$ cat src/rtl/mem_access_arbiter.sv
// mem_access_arbiter: round-robin sharer of one single-port data memory between
// the pipeline MEM stage (port A) and an auxiliary master (port B).
//
// Ports
//   clk, rst_n          clock (rising edge), asynchronous active-low reset
//   a_req_i..a_wdata_i  port A request: store when a_we_i, word address, store data
//   a_ack_o             one-cycle completion pulse for port A
//   a_rdata_o, a_err_o  load data / out-of-range flag, valid with a_ack_o
//   b_*                 same set for port B
//   stall_a_o           port A request still pending (freezes the pipeline)
//   busy_o              an access is in progress
//   mem_en_o..mem_wdata_o  single-cycle strobe, write enable, address, write data
//   mem_rdata_i         read data, valid MEM_LAT cycles after the strobe cycle
module mem_access_arbiter #(
    parameter int ADDR_W      = 32,
    parameter int DATA_W      = 32,
    parameter int MEM_LAT     = 2,
    parameter int DEPTH_WORDS = 1024
) (
    input  logic              clk,
    input  logic              rst_n,
    input  logic              a_req_i,
    input  logic              a_we_i,
    input  logic [ADDR_W-1:0] a_addr_i,
    input  logic [DATA_W-1:0] a_wdata_i,
    output logic              a_ack_o,
    output logic [DATA_W-1:0] a_rdata_o,
    output logic              a_err_o,
    input  logic              b_req_i,
    input  logic              b_we_i,
    input  logic [ADDR_W-1:0] b_addr_i,
    input  logic [DATA_W-1:0] b_wdata_i,
    output logic              b_ack_o,
    output logic [DATA_W-1:0] b_rdata_o,
    output logic              b_err_o,
    output logic              stall_a_o,
    output logic              busy_o,
    output logic              mem_en_o,
    output logic              mem_we_o,
    output logic [ADDR_W-1:0] mem_addr_o,
    output logic [DATA_W-1:0] mem_wdata_o,
    input  logic [DATA_W-1:0] mem_rdata_i
);

    typedef enum logic [1:0] {S_IDLE, S_ISSUE, S_WAIT, S_DONE} state_t;

    localparam logic [ADDR_W-1:0] DEPTH_A = ADDR_W'(DEPTH_WORDS);
    localparam logic [3:0]        LAT_M1  = 4'(MEM_LAT - 1);

    state_t            state_q, state_d;
    logic [3:0]        cnt_q, cnt_d;
    logic              owner_q, last_q, we_q;
    logic              grant_b_d, grant_d, issue_d, done_d, err_d, own_d;
    logic              sel_we_d;
    logic [ADDR_W-1:0] sel_addr_d;
    logic [DATA_W-1:0] sel_wdata_d, rdata_d;

    // owner/last_owner encoding: 0 = A, 1 = B; on a tie the port that did not
    // own the previous access wins
    assign grant_b_d   = b_req_i & (~a_req_i | ~last_q);
    assign sel_we_d    = grant_b_d ? b_we_i    : a_we_i;
    assign sel_addr_d  = grant_b_d ? b_addr_i  : a_addr_i;
    assign sel_wdata_d = grant_b_d ? b_wdata_i : a_wdata_i;
    // an out-of-range grant completes straight from IDLE, before owner_q is loaded
    assign own_d       = (state_q == S_IDLE) ? grant_b_d : owner_q;
    assign stall_a_o   = a_req_i & ~a_ack_o;

    always_comb begin
        state_d = state_q;
        cnt_d   = cnt_q;
        grant_d = 1'b0;
        issue_d = 1'b0;
        done_d  = 1'b0;
        err_d   = 1'b0;
        rdata_d = '0;
        case (state_q)
            S_IDLE: begin
                if (a_req_i | b_req_i) begin
                    grant_d = 1'b1;
                    if (sel_addr_d >= DEPTH_A) begin
                        state_d = S_DONE;
                        done_d  = 1'b1;
                        err_d   = 1'b1;
                    end else begin
                        state_d = S_ISSUE;
                        issue_d = 1'b1;
                    end
                end
            end
            S_ISSUE: begin
                state_d = we_q ? S_DONE : S_WAIT;
                done_d  = we_q;
                cnt_d   = LAT_M1;
            end
            S_WAIT: begin
                if (cnt_q != 4'd0) begin
                    cnt_d = cnt_q - 4'd1;
                end else begin
                    state_d = S_DONE;
                    done_d  = 1'b1;
                    rdata_d = mem_rdata_i;
                end
            end
            default: state_d = S_IDLE;
        endcase
    end

    // every output below is registered one cycle ahead of the state it belongs to
    always_ff @(posedge clk or negedge rst_n) begin
        if (!rst_n) begin
            state_q     <= S_IDLE;
            cnt_q       <= '0;
            owner_q     <= 1'b0;
            last_q      <= 1'b1;
            we_q        <= 1'b0;
            a_ack_o     <= 1'b0;
            a_rdata_o   <= '0;
            a_err_o     <= 1'b0;
            b_ack_o     <= 1'b0;
            b_rdata_o   <= '0;
            b_err_o     <= 1'b0;
            busy_o      <= 1'b0;
            mem_en_o    <= 1'b0;
            mem_we_o    <= 1'b0;
            mem_addr_o  <= '0;
            mem_wdata_o <= '0;
        end else begin
            state_q  <= state_d;
            cnt_q    <= cnt_d;
            busy_o   <= state_d != S_IDLE;
            mem_en_o <= issue_d;
            mem_we_o <= issue_d & sel_we_d;
            if (grant_d) begin
                owner_q     <= grant_b_d;
                last_q      <= grant_b_d;
                we_q        <= sel_we_d;
                mem_addr_o  <= sel_addr_d;
                mem_wdata_o <= sel_wdata_d;
            end
            a_ack_o   <= done_d & ~own_d;
            a_err_o   <= err_d & ~own_d;
            a_rdata_o <= (done_d & ~own_d) ? rdata_d : '0;
            b_ack_o   <= done_d & own_d;
            b_err_o   <= err_d & own_d;
            b_rdata_o <= (done_d & own_d) ? rdata_d : '0;
        end
    end

endmodule

$ cat config.mk
export PLATFORM = ihp-sg13g2
export DESIGN_NAME = mem_access_arbiter
export DESIGN_NICKNAME = d
export VERILOG_FILES = /design/src/rtl/mem_access_arbiter.sv
export SDC_FILE = /design/constraint.sdc
export NUM_CORES = 1
export LEC_CHECK = 0
export BUFFER_PORTS_ARGS = -buffer_cell sg13g2_buf_2
export CORE_MARGIN = 20
export CORE_UTILIZATION = 35
export DETAILED_ROUTE_END_ITERATION = 12
export SLEW_MARGIN = 20
export SYNTH_ARGS = -nofsm -noshare
export SYNTH_HDL_FRONTEND = slang
export SYNTH_SLANG_ARGS = --single-unit
export TNS_END_PERCENT = 20
$ cat constraint.sdc
create_clock -name clk -period 1.55 [get_ports clk]
set_clock_uncertainty 0.1 [all_clocks]
set_input_delay 0.155 -clock clk [delete_from_list [all_inputs] [get_ports clk]]
set_output_delay 0.155 -clock clk [all_outputs]
set_load 0.01 [all_outputs]
==> summary.txt, run 1 <==
Status
  – Status: finished with violations
  – Failing checks: fanout limit

Timing
  – Count of final hold-check violations: 0
  – Pins over their fanout limit: 1
  – Final period utilization: 94.6%
  – Worst Max-Slew Pin Slew: 0.239 ns
  – Hold Slack: 0.0627 ns
  – Final min period: 1.47 ns
  – Slew Viols, Final: 0
  – Setup TNS: 0 ns
  – Relative slew slack: 90.5%
  – RSZ-0062 raised after global routing: false
  – Fmax achieved: 682 MHz
  – Setup Viol. Count Final: 0

Synthesis
  – Seq/Total Area, Yosys: 63.4%
  – Compound-cell area share of the yosys netlist: 9.21%
  – Cell taking the most area after synthesis: dfrbpq_1
  – Cell variety after synth: 31
  – Mapped cell area: 11100 µm²
  – Main area contributors after synthesis: dfrbpq_1 (63%), mux2_1 (7.2%), nor2_1 (4.6%)
  – Synth Instances: 522
  – XOR/XNOR share of the synthesized area: 0%
  – #FFs+latches synth: 144
  – Mux share of post-synthesis cell area: 7.17%
  – Synth Warn #: 1
  – Synthesized area per cell: 21.3 µm²
  – Top cell type's share of synthesized area: 63.4%
  – Main flop type after synthesis: dfrbpq_1
  – Largest family of logic cells by synthesized area: simple AND/OR/NAND/NOR gates
  – Mapped Nets: 688
  – Simple-Gate Fraction of Synth Area: 14.0%

Cells and area
  – Multi-input gate area: 3390 µm²
  – Fill count: 1468
  – Total Nets Final: 1247
  – P&R area growth vs syn: 64.1%
  – Final Core Density: 59.0%
  – Diode count: 0
  – Reg area: 7060 µm²
  – Post-Layout Inst Area: 18300 µm²
  – Share of cells above drive strength 1: 37.4%

GRT
  – Vias in the first global route: 6564
  – First-pass GRT wire length: 50000 µm
  – Grt ovf: 0
  – Initial antenna violation count: 0
  – Pin count of the biggest net entering global routing: 17
  – GRT Util Overall: 9.35%

CTS
  – CTS max path bufs: 3
  – CTS HTree Levels: 5
  – Clk sink count: 144
  – CTS tree: built
  – Worst-Skew Late Latency: 0.36 ns
  – Clock transition at path regs: 0.03 ns
  – Total CTS buffers: 49
  – CTS root buf: buf_8

Route
  – DR vias/cell: 5.53
  – Final WL: 33800 µm
  – Vias: 6052
  – Post-DR wirelength/cell: 30.9 µm
  – First-pass iteration count of the detailed router: 4
  – ANT nets after route: 0
  – Drc violations: 0
  – DRT iter0 DRCs: 283

Job
  – Max_cap viols: 0

Worst setup path
  – Startpoint Class: register
  – Cell mode on critical path: mux2_1
  – Crit path max-delay family: buffers and inverters
  – Crit Path Max Fanout: 6
  – Max incr delay on CP: 0.39 ns
  – Crit path required time: 1.70 ns
  – Critical-path cell list: nand2b_1, nand2_2, buf_1, mux2_1, dlygate4sd3_1, mux2_1
  – CP Data Arrival Time: 1.61 ns
  – Crit path max-delay cell type: dlygate4sd3_1
  – Buf/Inv on CP: 2
  – Setup Crit Path Kind: register to register
  – Worst setup EP type: register
  – FF-to-FF setup slack: 0.08 ns

Placement
  – GPL Wtd Cong: 0.623
  – Input/output buffers: 301
  – DP Wirelength: 23100 µm
  – DP Area: 14000 µm²

Die
  – Chip width: 218 µm
  – Initial cell density of the core: 35.9%
  – Tapcell count: 0
  – Die height: 218 µm
  – Total core area: 31000 µm²
  – Die area: 47700 µm²
  – IO Count: 302
  – # rows: 46

Power and ir drop
  – Power, Total: 0.0160 W
  – Pleak: 994 nW
  – PwrDens: 877 nW/µm²
  – Maximum VDD drop: 10.5 mV

Min path
  – HP Class: input port to register
## report_power, final
group	internal [W]	switching, W
Clock	0.00309	0.00132
Combinational	0.00221	0.00224
Sequential	0.00676	0.000404
Total	0.0121	0.00396
## per-layer routing
layer   track usage [%]  routed length (µm)  vias up
Metal2             22.7               17200     2829
Metal3             15.1               15300      184
Metal5                0                   0        -
Metal1                -                   -     3039
Metal4            0.526                1350        0
## synthesized netlist by cell type, types with 2 or more instances
cell	number
a21o_1	5
buf_4	4
nor2_1	70
o21ai_1	48
mux2_1	44
nor2_2	2
nand2b_1	4
buf_2	15
dfrbpq_1	144
and2_1	3
nand3_1	2
a22oi_1	43
inv_1	5
buf_1	3
or2_1	3
nand2_1	59
nand4_1	2
nand2_2	21
a21oi_1	5
nor3_1	3
buf_8	17
nor2b_1	2
nor4_1	10
## what timing repair did
item	in CTS	in global routing
setup endpoints to repair	0	14
endpoints found under the hold margin	130	0
setup buffers	0	0
gates resized for setup	0	7
hold buffers	162	0
## tightest hold or removal path, stage by stage
cell and delay (ns):
buf_2 0.06, nor4_1 0.04, nand2_1 0.04, nor3_1 0.06, nor2b_1 0.09
## area by class of cell
class / instances / share of cell area (%)
Clock buffer: 49 / 8.23
Inverter: 5 / 0.149
Timing Repair Buffer: 548 / 34.0
Multi-Input combinational cell: 333 / 18.5
Clock inverter: 16 / 0.477
Sequential cell: 144 / 38.6
## placed cells by master (no fill, tap or decap), drive strengths merged, types with 3 or more instances in the layout
cell type / instances
nor2b: 3
and2: 3
nand2: 80
a21oi: 6
nor3: 3
nand2b: 5
mux2: 44
a22oi: 43
nor4: 11
dlygate4sd3: 162
or2: 3
o21ai: 48
buf: 435
nor2: 72
dfrbpq: 144
inv: 21
a21o: 5
## through the flow
step           worst slack (ns)  instances
3_5_place_dp              0.144        868
5_1_grt                  0.0139       1095
6_report                 0.0835       1095
3_3_place_gp              0.227        867
4_1_cts                  0.0117       1095
2_1_floorplan             0.496        522
## worst paths after layout
| check | from | to | cells past startpoint |
|---|---|---|---|
| max | last_q$_DFFE_PN1P_ | mem_addr_o[11]$_DFFE_PN0P_ | 6 |
| min | b_addr_i[17] | b_err_o$_DFF_PN0_ | 5 |
| max reg2reg | last_q$_DFFE_PN1P_ | mem_addr_o[11]$_DFFE_PN0P_ | 6 |
| min reg2reg | last_q$_DFFE_PN1P_ | last_q$_DFFE_PN1P_ | 2 |
| max in group asynchronous | rst_n | a_rdata_o[23]$_DFF_PN0_ | 4 |
| min in group asynchronous | rst_n | mem_addr_o[7]$_DFFE_PN0P_ | 2 |
## kinds of logic (layout without fill, tap and decap cells)
| group | after synthesis | after routing |
|---|---|---|
| AO/OA/AOI/OAI | 102 | 102 |
| buffers and inverters | 45 | 618 |
| flip-flops | 144 | 144 |
| multiplexers | 44 | 44 |
| AND/OR/NAND/NOR | 187 | 187 |
## sequential cells by signal, indices dropped and copies added, names as in the netlist
register / flops
owner_q: 1
state_q: 2
a_rdata_o: 32
last_q: 1
a_err_o: 1
a_ack_o: 1
mem_en_o: 1
we_q: 1
cnt_q: 4
mem_we_o: 1
mem_addr_o: 32
busy_o: 1
mem_wdata_o: 32
b_err_o: 1
b_rdata_o: 32
b_ack_o: 1
Power figures use the tool's default switching activity.
==> inputs of run 2 (changes only) <==
--- a/config.mk
+++ b/config.mk
@@ -6,7 +6,7 @@
 export NUM_CORES = 1
 export LEC_CHECK = 0
 export BUFFER_PORTS_ARGS = -buffer_cell sg13g2_buf_2
-export CORE_MARGIN = 20
+export CORE_MARGIN = 22
 export CORE_UTILIZATION = 35
 export DETAILED_ROUTE_END_ITERATION = 12
 export SLEW_MARGIN = 20
==> run 2 against run 1 <==
  * The run still ends with fanout limit unresolved
  * Global-route usage down 0.098 points
  * Register-to-register slack hardly changed
  * Final area is 0.11% lower
  * Core utilization is 0.065 points lower
  * Sequential power is essentially flat
  * Final cell count increased by 0.27%
  * First-iteration DRC count shrank 1.4%
  * Non-clock buffer count up 3
  * Count of clock-buffer cells in the layout stayed put
  * Die area is 3.7% higher
  * Clock power hardly changed
==> summary.txt, run 2 (synthesized netlist as in run 1, its figures left out) <==
Worst setup path
  – Crit Path Max Fanout: 7 (+1)
  – Crit path max-delay family: buffers and inverters
  – Cell mode on critical path: mux2_1
  – Critical-path cell list: nand2b_1, nand2_2, buf_2, mux2_1, dlygate4sd3_1, mux2_1
  – Startpoint Class: register
  – Buf/Inv on CP: 2 (unchanged)
  – Crit path max-delay cell type: dlygate4sd3_1
  – Reg-to-Reg End: mem_addr_o[23]$_DFFE_PN0P_
  – Crit path required time: 1.69 ns (about the same)
  – Setup Crit Path Kind: register to register
  – Worst reg2reg path depth: 6 (unchanged)
  – Max incr delay on CP: 0.40 ns (about the same)
  – RR Startpoint: last_q$_DFFE_PN1P_
  – CP Data Arrival Time: 1.61 ns (about the same)
  – Worst setup EP type: register
  – FF-to-FF setup slack: 0.08 ns (about the same)

Cells and area
  – Final Core Density: 58.9% (-0.065 points)
  – Diode count: 0 (unchanged)
  – Commonest non-fill, non-tap cell in the layout: buf_2
  – P&R area growth vs syn: 64.0%
  – Share of cells above drive strength 1: 36.9% (-0.47 points)
  – Most frequent cells in the layout: buf_2 (320), dlygate4sd3_1 (163), dfrbpq_1 (144), nor2_1 (70), buf_1 (60)
  – Post-layout instance count excluding filler cells: 1098 (+0.27%)
  – Total Nets Final: 1250 (+0.24%)

Min path
  – Hold endpoint: b_err_o$_DFF_PN0_
  – HP Class: input port to register
  – Startpoint of the worst hold path: b_addr_i[28]
  – Worst Hold Depth: 5 (unchanged)

GRT
  – Initial antenna violation count: 0 (unchanged)
  – Vias in the first global route: 6499 (-0.99%)
  – Grt ovf: 0 (unchanged)
  – Pin count of the biggest net entering global routing: 17 (unchanged)
  – GRT Util Overall: 9.25% (-0.098 points)
  – First-pass GRT wire length: 50300 µm (+0.68%)

Timing
  – Final min period: 1.47 ns (+0.00246 ns)
  – Setup TNS: 0 ns (unchanged)
  – Setup Viol. Count Final: 0 (unchanged)
  – Count of final hold-check violations: 0 (unchanged)
  – Slew Viols, Final: 0 (unchanged)
  – Final period utilization: 94.8% (+0.16 points)
  – Worst Max-Slew Pin Slew: 0.341 ns (+0.101 ns)
  – RSZ-0062 raised after global routing: false
  – Fmax achieved: 681 MHz (-0.17%)
  – Pins over their fanout limit: 1 (unchanged)
  – Relative slew slack: 86.4% (-4.0 points)

CTS
  – CTS HTree Levels: 5 (unchanged)
  – CTS max path bufs: 3 (unchanged)
  – Clock transition at path regs: 0.03 ns (about the same)
  – Post-CTS setup buffer count: 0 (unchanged)
  – CTS root buf: buf_8
  – Worst-Skew Late Latency: 0.36 ns (about the same)
  – Clk sink count: 144 (unchanged)
  – CTS tree: built
  – Total CTS buffers: 49 (unchanged)

Power and ir drop
  – Clock share of power: 27.7% (+0.2 points)
  – Net Sw Power: 0.00392 W (-0.95%)
  – Pleak: 989 nW (-0.50%)
  – Flop pwr share: 45.2% (+0.5 points)
  – Comb pwr share: 27.0% (-0.7 points)
  – Power, Total: 0.0159 W (-0.85%)
  – Maximum VDD drop: 13.6 mV (+29%)
  – PwrDens: 870 nW/µm² (-0.74%)
  – Switching power share of the total: 24.7% (-0.025 points)
  – Int Pwr: 0.0120 W (-0.82%)

Die
  – Tapcell count: 0 (unchanged)
  – Initial cell density of the core: 35.9% (unchanged)
  – # rows: 46 (unchanged)
  – Die area: 49400 µm² (+3.7%)
  – Total core area: 31000 µm² (unchanged)
  – Die height: 222 µm (+1.8%)
  – IO Count: 302 (unchanged)
  – Chip width: 222 µm (+1.8%)

Route
  – Vias: 6013 (-0.64%)
  – DR vias/cell: 5.48 (-0.92%)
  – Drc violations: 0 (unchanged)
  – Final WL: 34300 µm (+1.4%)
  – DRT iter0 DRCs: 279 (-1.4%)
  – ANT nets after route: 0 (unchanged)
  – Post-DR wirelength/cell: 31.2 µm (+1.2%)
  – First-pass iteration count of the detailed router: 4 (unchanged)

Placement
  – GPL Wtd Cong: 0.623 (about the same)
  – DP Wirelength: 23700 µm (+2.4%)
  – Number of instances in the placed design: 870 (+0.23%)
  – Input/output buffers: 301 (unchanged)

Status
  – Status: finished with violations
  – Failing checks: fanout limit

Job
  – Max_cap viols: 0 (unchanged)
==> run 2: through the flow <==
step	hold WS (ns)	worst slack, ns	cell area [µm²]
floorplan	0.137	0.496	11100
global placement	0.183	0.241	14000
detailed placement	0.189	0.161	14000
CTS	0.0362	0.0437	18200
global route	0.0729	0.0145	18200
finish	0.0653	0.0810	18200
==> run 2: layer usage <==
| metal | share of wire [%] | global-route usage [%] | up-vias | wire [µm] |
|---|---|---|---|---|
| Metal1 | - | - | 3051 | - |
| Metal2 | 50 | 22.2 | 2781 | 17300 |
| Metal5 | 0.044 | 0 | - | 15 |
| Metal3 | 46 | 15.0 | 179 | 15600 |
| Metal4 | 4.1 | 0.699 | 2 | 1390 |
==> run 2: tightest hold or removal path, cell delays in order <==
cell	delay, ns
buf_2	0.06
nor4_1	0.04
nand2_1	0.04
nor3_1	0.06
nor2b_1	0.09
==> run 2: power groups by stage <==
stage | Clock (W) | Sequential (W) | Combinational, W
2_1_floorplan | 0 | 0.00732 | 0.00227
3_3_place_gp | 0 | 0.00719 | 0.00390
3_5_place_dp | 0 | 0.00718 | 0.00397
4_1_cts | 0.00444 | 0.00716 | 0.00428
5_1_grt | 0.00466 | 0.00727 | 0.00470
6_report | 0.00440 | 0.00718 | 0.00429
==> run 2: worst max-delay path by stage <==
stage,from,to,slack [ns],depth (start not counted)
6_report,last_q$_DFFE_PN1P_,mem_addr_o[23]$_DFFE_PN0P_,0.08,6
5_1_grt,state_q[1]$_DFF_PN0_,mem_wdata_o[12]$_DFFE_PN0P_,0.01,6
4_1_cts,last_q$_DFFE_PN1P_,mem_addr_o[14]$_DFFE_PN0P_,0.04,6
3_5_place_dp,state_q[1]$_DFF_PN0_,a_rdata_o[11]$_DFF_PN0_,0.16,7
3_3_place_gp,a_req_i,b_rdata_o[12]$_DFF_PN0_,0.24,6
2_1_floorplan,state_q[1]$_DFF_PN0_,a_ack_o$_DFF_PN0_,0.50,8
==> run 2: area by class of cell <==
cell class	count	area, µm²
fill	1502	12700
clock buffer	49	1500
timing repair buffer	551	6190
inverter	5	27.2
clock inverter	16	87.1
sequential	144	7050
multi-input combinational	333	3390
==> run 2: repair_timing <==
action | 4_1_cts | 5_1_grt
hold buffers | 163 | 0
endpoints found under the hold margin | 132 | 0
setup endpoints to repair | 0 | 19
gates resized for setup | 0 | 3
==> inputs of run 3 (changes only) <==
--- a/config.mk
+++ b/config.mk
@@ -5,10 +5,10 @@
 export SDC_FILE = /design/constraint.sdc
 export NUM_CORES = 1
 export LEC_CHECK = 0
-export BUFFER_PORTS_ARGS = -buffer_cell sg13g2_buf_2
 export CORE_MARGIN = 22
 export CORE_UTILIZATION = 35
 export DETAILED_ROUTE_END_ITERATION = 12
+export DONT_BUFFER_PORTS = 1
 export SLEW_MARGIN = 20
 export SYNTH_ARGS = -nofsm -noshare
 export SYNTH_HDL_FRONTEND = slang
==> constraint.sdc (replaced) <==
create_clock -name clk -period 1.4 [get_ports clk]
set_clock_uncertainty 0.1 [all_clocks]
set_input_delay 0.14 -clock clk [delete_from_list [all_inputs] [get_ports clk]]
set_output_delay 0.14 -clock clk [all_outputs]
set_load 0.01 [all_outputs]
==> run 3 against run 2 <==
  * The run ends with hold timing, fanout limit unresolved
  * Final area is 14% lower
  * Combinational power fell by 21%
  * Wire length decreased by 5.8%
  * Register-to-register slack worse by 0.05 ns
  * Count of clock-buffer cells in the layout unchanged
  * First-iteration DRC count increased by 3.6%
  * Clock power grew 12%
  * Via count fell by 14%
  * Sequential share of layout area grew 6.4 points
  * Sequential cell count did not move
  * Critical path type unchanged
==> summary.txt, run 3 (synthesized netlist as in run 1, its figures left out) <==
Worst setup path
  – FF-to-FF setup slack: 0.03 ns (-0.05 ns)
  – Crit path max-delay cell type: dlygate4sd3_1
  – Crit Path Max Fanout: 8 (+1)
  – Max incr delay on CP: 0.40 ns (about the same)
  – Critical-path cell list: nand2b_1, nand2_2, buf_8, mux2_1, dlygate4sd3_1, mux2_1
  – Crit path max-delay family: buffers and inverters
  – Setup Crit Path Kind: register to register
  – Startpoint Class: register
  – Worst setup EP type: register
  – RR Startpoint: last_q$_DFFE_PN1P_
  – CP Data Arrival Time: 1.51 ns (-0.10 ns)
  – Critical Path Source: last_q$_DFFE_PN1P_
  – Worst reg2reg path depth: 6 (unchanged)
  – Buf/Inv on CP: 2 (unchanged)
  – Cell mode on critical path: mux2_1
  – Crit path required time: 1.54 ns (-0.15 ns)
  – Stages on the worst setup path: 6 (unchanged)

Cells and area
  – Most frequent cells in the layout: dlygate4sd3_1 (172), dfrbpq_1 (144), nor2_1 (70), nand2_1 (59), buf_8 (49)
  – Share of cells above drive strength 1: 13.4% (-23 points)
  – P&R area growth vs syn: 40.7%
  – Post-layout instance count excluding filler cells: 783 (-29%)
  – Total Nets Final: 935 (-25%)
  – Commonest non-fill, non-tap cell in the layout: dlygate4sd3_1
  – Diode count: 0 (unchanged)

Timing
  – Hold Slack: -0.203 ns (-0.268 ns)
  – Fmax achieved: 732 MHz (+7.5%)
  – Setup Viol. Count Final: 0 (unchanged)
  – Final worst slack: 0.0337 ns (-0.0473 ns)
  – Relative slew slack: 89.3% (+2.9 points)
  – Worst Max-Slew Pin Slew: 0.269 ns (-0.0715 ns)
  – Count of final hold-check violations: 144 (+144)
  – Final min period: 1.37 ns (-0.103 ns)
  – Final period utilization: 97.6% (+2.8 points)
  – Pins over their fanout limit: 1 (unchanged)
  – Slew Viols, Final: 0 (unchanged)

CTS
  – Clock transition at path regs: 0.03 ns (about the same)
  – Total CTS buffers: 49 (unchanged)
  – CTS tree: built
  – CTS root buf: buf_8
  – Worst-Skew Late Latency: 0.37 ns (about the same)
  – CTS max path bufs: 3 (unchanged)
  – CTS HTree Levels: 5 (unchanged)
  – Clk sink count: 144 (unchanged)

Die
  – Total core area: 31000 µm² (unchanged)
  – # rows: 46 (unchanged)
  – Tapcell count: 0 (unchanged)
  – Die height: 222 µm (unchanged)
  – IO Count: 302 (unchanged)
  – Chip width: 222 µm (unchanged)
  – Initial cell density of the core: 35.9% (unchanged)
  – Die area: 49400 µm² (unchanged)

Route
  – DRT iter0 DRCs: 289 (+3.6%)
  – Post-DR wirelength/cell: 41.2 µm (+32%)
  – First-pass iteration count of the detailed router: 4 (unchanged)
  – Vias: 5186 (-14%)
  – DR WL Metal3: 14400 µm (-7.8%)
  – Drc violations: 0 (unchanged)
  – Final WL: 32300 µm (-5.8%)
  – DR vias/cell: 6.62 (+21%)
  – Metal4 WL: 1710 µm (+23%)
  – DRT Metal2 WL: 16100 µm (-6.6%)
  – ANT nets after route: 0 (unchanged)

Power and ir drop
  – Int Pwr: 0.0126 W (+5.4%)
  – Clock share of power: 29.3% (+1.6 points)
  – Switching power share of the total: 25.0% (+0.32 points)
  – Pleak: 1120 nW (+14%)
  – Net Sw Power: 0.00420 W (+7.2%)
  – Flop pwr share: 50.4% (+5.2 points)
  – PwrDens: 1070 nW/µm² (+23%)
  – Maximum VDD drop: 13.1 mV (-3.5%)
  – Comb pwr share: 20.3% (-6.7 points)

Status
  – Status: finished with violations
  – Failing checks: hold timing, fanout limit

Placement
  – GPL Wtd Cong: 0.641 (+2.8%)
  – Number of instances in the placed design: 537 (-38%)
  – Placement Setup Slack: 0.0489 ns (-0.112 ns)
  – Input/output buffers: 0 (-100%)
  – DP Wirelength: 20800 µm (-12%)

Job
  – Max_cap viols: 0 (unchanged)

GRT
  – Vias in the first global route: 4932 (-24%)
  – Grt ovf: 0 (unchanged)
  – First-pass GRT wire length: 42100 µm (-16%)
  – Initial antenna violation count: 0 (unchanged)
  – GRT Util Overall: 7.89% (-1.4 points)
  – Pin count of the biggest net entering global routing: 145 (+128)

Min path
  – HP Class: input port to async pin
run 3: power groups by stage:
stage / registers [W] / clock network (W) / logic [W]
3_5_place_dp: 0.00848 / 0 / 0.00295
3_3_place_gp: 0.00850 / 0 / 0.00280
4_1_cts: 0.00847 / 0.00499 / 0.00316
5_1_grt: 0.00859 / 0.00521 / 0.00371
2_1_floorplan: 0.00810 / 0 / 0.00251
6_report: 0.00847 / 0.00493 / 0.00341
run 3: final timing paths:
path | to
hold reg to reg | last_q$_DFFE_PN1P_
min in group clk | mem_en_o$_DFF_PN0_
max in group asynchronous | a_rdata_o[16]$_DFF_PN0_
setup reg to reg | mem_addr_o[29]$_DFFE_PN0P_
hold / removal | mem_wdata_o[23]$_DFFE_PN0P_
setup / recovery | mem_addr_o[29]$_DFFE_PN0P_
run 3: routing by layer:
| metal | up-vias | global-route usage [%] | part of all wire, % |
|---|---|---|---|
| Metal1 | 2419 | - | - |
| Metal2 | 2502 | 19.1 | 50 |
| Metal3 | 259 | 12.9 | 45 |
| Metal4 | 6 | 0.263 | 5.3 |
| Metal5 | - | 0 | 0.15 |
run 3: cell type report:
class	instances	area, µm²
timing repair buffer	236	3590
inverter	5	27.2
sequential	144	7050
clock inverter	16	87.1
multi-input combinational	333	3390
fill	1583	15300
clock buffer	49	1500
run 3: timing repair:
| item | in CTS | in global routing |
|---|---|---|
| hold endpoints to repair | 241 | 142 |
| hold buffers | 121 | 52 |
| setup buffers | 0 | 8 |
| endpoints found under the setup margin | 0 | 30 |
| resized for setup | 0 | 5 |
run 3: through the flow:
| step | cell area (µm²) | TNS (ns) | total power (W) | utilization [%] |
|---|---|---|---|---|
| after CTS | 14700 | 0 | 0.0166 | 47.6 |
| after detailed placement | 11200 | 0 | 0.0114 | 36.1 |
| after floorplan | 11100 | 0 | 0.0106 | - |
| after global placement | 11200 | 0 | 0.0113 | 36.1 |
| final | 15700 | 0 | 0.0168 | 50.6 |
| after global routing | 15700 | -0.213 | 0.0175 | 50.6 |
